===== src/rtl/bn_seq_ctrl_if.sv =====
// Bundle of the sequencer's handshake and datapath signals.
// master: the environment around the sequencer (producer, datapath, consumer).
// slave:  the sequencer itself.
interface bn_seq_ctrl_if #(
  parameter int DATA_WIDTH = 16,
  parameter int SIZE       = 4,
  parameter int CHANNEL    = 1
);
  localparam int VEC_W   = DATA_WIDTH * SIZE;
  localparam int SLICE_W = VEC_W / CHANNEL;

  logic               in_valid;
  logic               in_ready;
  logic [0:VEC_W-1]   in_data;
  logic [0:SLICE_W-1] bn_x;
  logic               bn_x_valid;
  logic [0:SLICE_W-1] bn_out;
  logic               out_valid;
  logic               out_ready;
  logic [0:VEC_W-1]   out_data;
  logic               busy;
  logic [15:0]        vec_cnt;

  modport master (
    output in_valid, in_data, bn_out, out_ready,
    input  in_ready, bn_x, bn_x_valid, out_valid, out_data, busy, vec_cnt
  );

  modport slave (
    input  in_valid, in_data, bn_out, out_ready,
    output in_ready, bn_x, bn_x_valid, out_valid, out_data, busy, vec_cnt
  );
endinterface


===== src/rtl/bn_seq_ctrl.sv =====
// Batch-norm sequencer: takes one activation vector, streams it to the
// fixed-latency datapath CHANNEL slices at a time, collects the returned
// slices back into one vector and hands it downstream. One vector in flight.
module bn_seq_ctrl #(
  parameter int DATA_WIDTH = 16,
  parameter int SIZE       = 4,
  parameter int CHANNEL    = 1,
  parameter int LATENCY    = 4
) (
  input  logic         clk,
  input  logic         reset,
  bn_seq_ctrl_if.slave bus
);
  localparam int VEC_W   = DATA_WIDTH * SIZE;
  localparam int SLICE_W = VEC_W / CHANNEL;
  localparam int CW      = $clog2(CHANNEL + 1);

  typedef enum logic [1:0] {ST_IDLE, ST_ISSUE, ST_WAIT, ST_OUT} state_e;

  state_e             state_q;
  // Slices still to be issued; slice 0 always sits at the low-index end,
  // so issue order needs no variable indexing.
  logic [0:VEC_W-1]   in_buf_q;
  // Returned slices shift in from the high-index end; after CHANNEL captures
  // slice 0 has arrived at the low-index end, matching the input layout.
  logic [0:VEC_W-1]   out_buf_q;
  logic [0:SLICE_W-1] bn_x_q;
  logic               bn_x_valid_q;
  logic               out_valid_q;
  logic               in_ready_q;
  logic               busy_q;
  logic [CW-1:0]      issue_cnt_q;
  logic [CW-1:0]      ret_cnt_q;
  logic [LATENCY-1:0] vld_pipe_q;
  logic [15:0]        vec_cnt_q;

  logic ret_vld;
  logic ret_last;

  // A slice is due back from the datapath when the tracker tail is set.
  assign ret_vld  = vld_pipe_q[LATENCY-1] && ((state_q == ST_ISSUE) || (state_q == ST_WAIT));
  assign ret_last = ret_vld && (ret_cnt_q == CW'(CHANNEL - 1));

  assign bus.in_ready   = in_ready_q;
  assign bus.bn_x       = bn_x_q;
  assign bus.bn_x_valid = bn_x_valid_q;
  assign bus.out_valid  = out_valid_q;
  assign bus.out_data   = out_buf_q;
  assign bus.busy       = busy_q;
  assign bus.vec_cnt    = vec_cnt_q;

  // Sequencer FSM with registered outputs, latency tracker and return capture.
  always_ff @(posedge clk or negedge reset) begin
    if (!reset) begin
      state_q      <= ST_IDLE;
      in_buf_q     <= '0;
      out_buf_q    <= '0;
      bn_x_q       <= '0;
      bn_x_valid_q <= 1'b0;
      out_valid_q  <= 1'b0;
      in_ready_q   <= 1'b1;
      busy_q       <= 1'b0;
      issue_cnt_q  <= '0;
      ret_cnt_q    <= '0;
      vld_pipe_q   <= '0;
      vec_cnt_q    <= '0;
    end else begin
      // Tracker mirrors the datapath pipeline: one bit per cycle of latency.
      vld_pipe_q <= (vld_pipe_q << 1) | LATENCY'(bn_x_valid_q);

      if (ret_vld) begin
        out_buf_q <= (out_buf_q << SLICE_W) | VEC_W'(bus.bn_out);
        ret_cnt_q <= ret_cnt_q + CW'(1);
      end

      unique case (state_q)
        ST_IDLE: begin
          if (bus.in_valid && in_ready_q) begin
            // Slice 0 goes out straight from the input so issue starts next cycle.
            bn_x_q       <= bus.in_data[0:SLICE_W-1];
            bn_x_valid_q <= 1'b1;
            in_buf_q     <= bus.in_data << SLICE_W;
            issue_cnt_q  <= CW'(1);
            ret_cnt_q    <= '0;
            in_ready_q   <= 1'b0;
            busy_q       <= 1'b1;
            state_q      <= ST_ISSUE;
          end
        end
        ST_ISSUE: begin
          if (issue_cnt_q == CW'(CHANNEL)) begin
            bn_x_valid_q <= 1'b0;
            state_q      <= ST_WAIT;
          end else begin
            bn_x_q      <= in_buf_q[0:SLICE_W-1];
            in_buf_q    <= in_buf_q << SLICE_W;
            issue_cnt_q <= issue_cnt_q + CW'(1);
          end
        end
        ST_WAIT: begin
          // bn_x keeps the last issued slice; only the tracker advances.
        end
        ST_OUT: begin
          if (bus.out_ready) begin
            vec_cnt_q   <= vec_cnt_q + 16'd1;
            out_valid_q <= 1'b0;
            busy_q      <= 1'b0;
            in_ready_q  <= 1'b1;
            state_q     <= ST_IDLE;
          end
        end
        default: state_q <= ST_IDLE;
      endcase

      // Last slice home: moving to OUT overrides whatever the case chose.
      if (ret_last) begin
        bn_x_valid_q <= 1'b0;
        out_valid_q  <= 1'b1;
        state_q      <= ST_OUT;
      end
    end
  end
endmodule

===== src/flat_wrapper.sv =====
// flat-port wrapper written by rule: the top's interface ports become plain ports
module bn_seq_ctrl_flat 
#(
  parameter int DATA_WIDTH = 16,
  parameter int SIZE       = 4,
  parameter int CHANNEL    = 1,
  parameter int LATENCY    = 4
)
  (clk, reset, bus_in_valid, bus_in_data, bus_bn_out, bus_out_ready, bus_in_ready, bus_bn_x, bus_bn_x_valid, bus_out_valid, bus_out_data, bus_busy, bus_vec_cnt);
  bn_seq_ctrl_if #(.DATA_WIDTH(DATA_WIDTH), .SIZE(SIZE), .CHANNEL(CHANNEL)) bus_i ();
  input  logic clk;
  input  logic reset;
  input wire logic [$bits(bus_i.in_valid)-1:0] bus_in_valid;
  input wire logic [$bits(bus_i.in_data)-1:0] bus_in_data;
  input wire logic [$bits(bus_i.bn_out)-1:0] bus_bn_out;
  input wire logic [$bits(bus_i.out_ready)-1:0] bus_out_ready;
  output wire logic [$bits(bus_i.in_ready)-1:0] bus_in_ready;
  output wire logic [$bits(bus_i.bn_x)-1:0] bus_bn_x;
  output wire logic [$bits(bus_i.bn_x_valid)-1:0] bus_bn_x_valid;
  output wire logic [$bits(bus_i.out_valid)-1:0] bus_out_valid;
  output wire logic [$bits(bus_i.out_data)-1:0] bus_out_data;
  output wire logic [$bits(bus_i.busy)-1:0] bus_busy;
  output wire logic [$bits(bus_i.vec_cnt)-1:0] bus_vec_cnt;
  assign bus_i.in_valid = bus_in_valid;
  assign bus_i.in_data = bus_in_data;
  assign bus_i.bn_out = bus_bn_out;
  assign bus_i.out_ready = bus_out_ready;
  assign bus_in_ready = bus_i.in_ready;
  assign bus_bn_x = bus_i.bn_x;
  assign bus_bn_x_valid = bus_i.bn_x_valid;
  assign bus_out_valid = bus_i.out_valid;
  assign bus_out_data = bus_i.out_data;
  assign bus_busy = bus_i.busy;
  assign bus_vec_cnt = bus_i.vec_cnt;
  bn_seq_ctrl #(.DATA_WIDTH(DATA_WIDTH), .SIZE(SIZE), .CHANNEL(CHANNEL), .LATENCY(LATENCY)) u_core (.clk(clk), .reset(reset), .bus(bus_i));
endmodule

===== config.mk =====
export PLATFORM = ihp-sg13g2
export DESIGN_NAME = bn_seq_ctrl_flat
export DESIGN_NICKNAME = d
export VERILOG_FILES = /design/src/rtl/bn_seq_ctrl_if.sv /design/src/rtl/bn_seq_ctrl.sv /design/src/flat_wrapper.sv
export SDC_FILE = /design/constraint.sdc
export NUM_CORES = 1
export LEC_CHECK = 0
export BUFFER_PORTS_ARGS = -buffer_cell sg13g2_buf_1
export CORE_UTILIZATION = 49
export DETAILED_ROUTE_END_ITERATION = 10
export GPL_TIMING_DRIVEN = 0
export PLACE_DENSITY_LB_ADDON = 0.3
export SETUP_SLACK_MARGIN = 0.1
export SLEW_MARGIN = 20
export SYNTH_ARGS = -nofsm -noshare
export SYNTH_HDL_FRONTEND = slang
export SYNTH_SLANG_ARGS = --single-unit
export TNS_END_PERCENT = 10

===== constraint.sdc =====
create_clock -name clk -period 1.69 [get_ports clk]
set_clock_uncertainty 0.2 [all_clocks]
set_input_delay 0.338 -clock clk [delete_from_list [all_inputs] [get_ports clk]]
set_output_delay 0.338 -clock clk [all_outputs]
set_load 0.03 [all_outputs]

==> reports/results.tsv, run 1 <==
metric	value	unit
worst vdd ir	10.7	mV
final number of max-transition violations	0	
power per cell area	971	mW/mm^2
GRT overflow	0	
Worst Setup End Kind	flip-flop	
Final GP Congestion	0.604	
CTS tree	done	
Critical R2R Launch	u_core.state_q[0]	
CTS clock-pin slew for the worst setup and hold paths	0.03	ns
largest net degree at the start of global routing	17	
Final WS setup	0.174	ns
routed wl Metal3	14000	um
Core Area	0.0222	mm^2
Final min period	1.52	ns
register area share after synthesis	68.2	%
Final Power	17.0	mW
Site Rows	39	
Worst Max-Slew Pin Slew	0.273	ns
Worst Path Max Fanout	8	
failing checks	fanout limit	
WL final	33600	um
Max stage delay on crit path	0.21	ns
Initial Util	50.4	%
Setup Crit Path Kind	flip-flop to flip-flop	
FILL cells	732	
Hold Startpoint	u_core.bus.bn_x_valid	
Slew headroom	89.1	%
DR iter-0 viols	409	
achievable frequency	0.659	GHz
WHS Path Cells	0	
reg-to-reg slack, setup	0.17	ns
Hold Fails Final Rpt	0	
post-DP HPWL	20900	um
CP bufs+invs	6	
CP top delay family	buffers and inverters	
CP max-delay cell	dfrbpq_2	
Finish-stage setup viols	0	
final worst-path cycle share	89.7	%
vias per std cell	5.80	
fin nets	1151	
synth unique cells	25	
worst min-delay path category	flip-flop to flip-flop	
via count	5918	
Syn. warnings	1	
layout cell share with drive strength beyond 1	8.91	%
gr usage total	12.7	%
die height	186	um
die area	0.0347	mm^2
syn_nets	638	
IO Pins	280	
leak pwr	491	nW
outcome	finished with violations	
chip width	186	um
number of port buffers	279	
crit start category	flip-flop	
Clk Latency, worst-skew pair	0.36	ns
Antenna Nets Post-Route	0	
DR DRC count	0	
maxcap violations	0	
Post-Syn Area	0.0112	mm^2
cells on worst reg2reg path	9	
CTS root buffer	buf_8	
antenna violations before repair	0	
RSZ-0062 raised after global routing	yes	
CP Data Arrival Time	1.56	ns
Place WS	-0.252	ns
Gate Count Post-Synth	506	
antenna fix cells	0	
WL Metal2	18000	um
hold endpoint	u_core.vld_pipe_q[0]	
DR WL/cell	32.9	um
worst r2r dst	u_core.bus.out_data[21]	
Placed Cells	835	
Syn Area/Cell	22.1	um^2
Routed Metal4 length	1580	um
worst path cell trace	buf_16 -> buf_4 -> xor2_1 -> nand2_2 -> buf_2 -> buf_4 -> buf_2 -> buf_8 -> mux2_1	
DRT Pass-1 Iters	5	
vias in the first global route	6048	
Max Buffers Root-to-Sink	3	
post-route insts no fill	1021	
worst path required time	1.73	ns
Seq cells post-synth	156	
synthesis-to-finish area growth	55.9	%
Tap Cells	0	
max-fanout violation count	1	
setup total negative slack	0	ns
first-pass GRT wire length	48700	um
# clock sinks	156	
CTS buffer count	49	
H-tree depth	5	
ys flop type	dfrbpq_1	
==> metal layers <==
metal / global-route usage (%) / up-vias / share of wire, %
Metal5: 0.0206 / - / 0.048
Metal4: 0.930 / 2 / 4.7
Metal3: 18.2 / 247 / 42
Metal2: 33.5 / 2863 / 54
Metal1: - / 2806 / -
==> cells in the mapped netlist, types with 3 or more instances <==
cell type | count | area share [%]
nand4_1 | 7 | 0.68
inv_1 | 68 | 3.3
o21ai_1 | 68 | 5.5
mux2_1 | 64 | 10
xor2_1 | 4 | 0.52
nor2_1 | 6 | 0.39
nand3_1 | 7 | 0.57
nand2_1 | 71 | 4.6
buf_1 | 7 | 0.45
buf_2 | 16 | 1.3
xnor2_1 | 14 | 1.8
a21o_1 | 4 | 0.45
dfrbpq_1 | 156 | 68
nand2b_1 | 3 | 0.24
==> registers in the layout, summed over array words and instances, names as in the netlist <==
register / cells
u_core.vld_pipe_q: 4
u_core.bus.busy: 1
u_core.bus.out_valid: 1
u_core.bus.in_ready: 1
u_core.state_q: 2
u_core.issue_cnt_q: 1
u_core.bus.vec_cnt: 16
u_core.bus.bn_x: 64
u_core.ret_cnt_q: 1
u_core.bus.bn_x_valid: 1
u_core.bus.out_data: 64
==> timing repair <==
item	4_1_cts	5_1_grt
hold buffers	131	0
gates resized for setup	21	21
pin swaps	0	2
setup endpoints to repair	77	75
endpoints found under the hold margin	131	0
setup buffers	0	2
==> power by group <==
group / switching (mW) / internal, mW / total [mW]
clock: 1.27 / 2.81 / 4.08
combinational: 3.05 / 1.88 / 4.93
sequential: 0.642 / 7.31 / 7.95
total: 4.96 / 12.0 / 17.0
==> placed cells by master (no fill, tap or decap) <==
| cell type | Yosys | routed |
|---|---|---|
| nand3_1 | 7 | 7 |
| nor3_2 | 1 | 1 |
| dfrbpq_1 | 156 | 155 |
| nand2_2 | 0 | 2 |
| dlygate4sd3_1 | 0 | 131 |
| a21o_1 | 4 | 4 |
| o21ai_1 | 68 | 68 |
| buf_2 | 16 | 18 |
| nand2_1 | 71 | 69 |
| or2_2 | 1 | 1 |
| xor2_1 | 4 | 4 |
| nor2b_1 | 1 | 1 |
| nor3_1 | 1 | 1 |
| inv_1 | 68 | 72 |
| buf_1 | 7 | 321 |
| dfrbpq_2 | 0 | 1 |
| mux2_2 | 1 | 1 |
| buf_16 | 1 | 17 |
| nor2_1 | 6 | 6 |
| a21oi_1 | 1 | 1 |
| buf_8 | 1 | 42 |
| and2_1 | 1 | 1 |
| and3_1 | 1 | 1 |
| buf_4 | 0 | 7 |
| xnor2_1 | 14 | 14 |
| mux2_1 | 64 | 64 |
| nand4_1 | 7 | 7 |
| nor2_2 | 1 | 1 |
| nand2b_1 | 3 | 3 |
==> cell families after synthesis <==
group	synth area share (%)
muxes	10.5
xor gates and xnor gates	2.33
AOI/OAI and AO/OA	6.04
and+or+nand+nor	7.18
DFF	68.2
buffers and inverters	5.67
==> area by class of cell <==
type	instances	area [um^2]	share of cell area, %
plain buffers	25	290	1.66
clock buffers	49	1500	8.61
clock inverters	4	21.8	0.125
inverters	68	370	2.12
multi-input cells	257	2930	16.8
flip-flops and latches	156	7640	43.8
repair buffers	462	4700	26.9
==> stage by stage <==
stage / instance area (um^2) / util, % / hold WS (ns)
2_1_floorplan: 11200 / - / -0.0164
3_3_place_gp: 13200 / 59.5 / -0.0159
3_5_place_dp: 13600 / 61.2 / -0.0158
4_1_cts: 17300 / 77.9 / 0.0276
5_1_grt: 17500 / 78.6 / 0.0390
6_report: 17500 / 78.6 / 0.0212
==> worst max-delay path by stage <==
| stage | from | slack, ns | depth (start not counted) | end |
|---|---|---|---|---|
| after floorplan | bus_out_ready | 0.37 | 4 | u_core.bus.vec_cnt[7] |
| after global placement | reset | -2.57 | 1 | u_core.bus.out_data[11] |
| after detailed placement | u_core.state_q[0] | -0.25 | 9 | u_core.bus.out_data[33] |
| after CTS | u_core.state_q[0] | 0.07 | 9 | u_core.bus.out_data[42] |
| after global routing | u_core.state_q[1] | 0.09 | 11 | u_core.bus.bn_x[1] |
| final | u_core.state_q[0] | 0.17 | 9 | u_core.bus.out_data[21] |
(Power assumes the default switching activity.)
==> run 2: changes to the inputs <==
Settings changed: CORE_UTILIZATION 49 to 45.
==> run 2 against run 1 <==
  * The flow still finishes with violations (fanout limit)
  * Sequential cell count did not move
  * Global-route usage down 1.2 points
  * Sequential share of layout area increased by 0.12 points
  * Worst hold slack better by 0.0010 ns
  * Clock power about the same
  * Register-to-register slack got worse by 0.04 ns
  * Largest power group unchanged
==> reports/results.tsv, run 2 (synthesis results as in run 1) <==
metric	value	unit
CTS clock-pin slew for the worst setup and hold paths	0.03	ns
antenna fix cells	0	
placed inst area	0.0136	mm^2
DR iter-0 viols	337	
most common cell after layout, fill and taps aside	buf_1	
via count	5659	
Worst Max-Slew Pin Slew	0.265	ns
Initial Util	45.9	%
Psw	4.84	mW
WL final	32400	um
post-route insts no fill	1021	
CTS buffer count	49	
Clk pwr share	24.4	%
Most Crowded Layer GR	Metal2	
die height	193	um
Placed Cells	836	
sw frac	28.8	%
worst hold margin	0.0222	ns
Hold Fails Final Rpt	0	
outcome	finished with violations	
antenna violations before repair	0	
CTS root buffer	buf_8	
Flop pwr share	47.0	%
RSZ-0062 raised after global routing	no	
grt Metal3 use	17.2	%
DRT Pass-1 Iters	4	
number of port buffers	279	
Slew headroom	89.4	%
worst path required time	1.71	ns
setup total negative slack	0	ns
max-fanout violation count	1	
Tap Cells	0	
gr usage total	11.5	%
Core Area	0.0244	mm^2
first-pass GRT wire length	47200	um
final worst-path cycle share	91.9	%
achievable frequency	0.644	GHz
Site Rows	41	
Max stage delay on crit path	0.20	ns
grt Metal2 use	29.1	%
Final WS setup	0.137	ns
leak pwr	625	nW
Setup Crit Path Kind	flip-flop to flip-flop	
commonest non-fill, non-tap cells in the layout	buf_1 (323), dfrbpq_1 (155), dlygate4sd3_1 (131)	
largest net degree at the start of global routing	17	
worst path cell trace	buf_8 -> buf_4 -> or2_2 -> nor2_1 -> buf_4 -> buf_1 -> buf_1 -> nand2_1 -> o21ai_1	
# clock sinks	156	
Place WS	-0.252	ns
combinational power share	28.6	%
Final min period	1.55	ns
Antenna Nets Post-Route	0	
CP Data Arrival Time	1.58	ns
Max Buffers Root-to-Sink	3	
Finish-stage setup viols	0	
post-DP HPWL	20500	um
maxcap violations	0	
chip width	193	um
fin area	0.0174	mm^2
cell-internal power	12.0	mW
crit start category	flip-flop	
H-tree depth	5	
vias in the first global route	6011	
layout cell share with drive strength beyond 1	8.72	%
Worst Setup End Kind	flip-flop	
worst min-delay path category	flip-flop to flip-flop	
CP max-delay cell	buf_1	
GRT overflow	0	
Clk Latency, worst-skew pair	0.37	ns
Final GP Congestion	0.596	
failing checks	fanout limit	
die area	0.0372	mm^2
IO Pins	280	
worst vdd ir	17.4	mV
fin nets	1151	
power per cell area	965	mW/mm^2
final number of max-transition violations	0	
CTS tree	done	
DR DRC count	0	
Worst Path Max Fanout	8	
vias per std cell	5.54	
DR WL/cell	31.7	um
synthesis-to-finish area growth	55.5	%
Metal4 Use GR	1.01	%
[run 2: cell types whose count changed in the layout (fill, tap and decap cells not counted)]
cell / before / now
buf_8: 42 / 37
buf_2: 18 / 16
buf_4: 7 / 12
buf_1: 321 / 323
[run 2: worst paths after layout]
| path | startpoint | to | slack, ns | depth (start not counted) |
|---|---|---|---|---|
| worst max register to register | u_core.state_q[1] | u_core.bus.bn_x[36] | 0.14 | 9 |
| min in group asynchronous | reset | u_core.vld_pipe_q[2] | 0.30 | 3 |
| worst min-delay path | u_core.bus.bn_x_valid | u_core.vld_pipe_q[0] | 0.02 | 0 |
| worst min register to register | u_core.bus.bn_x_valid | u_core.vld_pipe_q[0] | 0.02 | 0 |
| max in group asynchronous | reset | u_core.bus.busy | 0.41 | 5 |
| worst max-delay path | u_core.state_q[1] | u_core.bus.bn_x[36] | 0.14 | 9 |
[run 2: metrics by stage]
step	total power, mW	util, %
after global placement	12.1	54.2
after CTS	16.6	70.9
after global routing	17.4	71.4
after floorplan	10.7	-
after detailed placement	12.3	55.7
final	16.8	71.4
[run 2: timing repair]
action	4_1_cts	5_1_grt
hold buffers	131	0
endpoints found under the hold margin	131	0
setup endpoints to repair	77	67
gates cloned	0	0
gates resized for setup	16	20
setup buffers	0	1
[run 2: power groups by stage]
stage | clock (mW) | sequential (mW) | combinational, mW
2_1_floorplan | 0 | 9.26 | 1.45
3_3_place_gp | 0 | 7.88 | 4.26
3_5_place_dp | 0 | 7.86 | 4.41
5_1_grt | 4.29 | 8.01 | 5.10
6_report | 4.09 | 7.90 | 4.81
4_1_cts | 4.09 | 7.85 | 4.68
[run 2: worst max-delay path, delay by kind of cell (launching register included)]
kind	cells	cell delay, ns
compound gates	1	0.08
flops	1	0.18
buf+inv	5	0.60
simple gates	3	0.35
[run 2: area by class of cell]
type	instances	area, um^2
inverters	68	370
clock inverters	4	21.8
repair buffers	462	4670
clock buffers	49	1500
fillers	931	6990
flip-flops and latches	156	7640
multi-input cells	257	2930
plain buffers	25	276
[run 2: layer usage]
metal / wire length, um / vias up
Metal1: - / 2799
Metal2: 17000 / 2705
Metal3: 14100 / 155
Metal4: 1310 / 0
Metal5: 0 / -
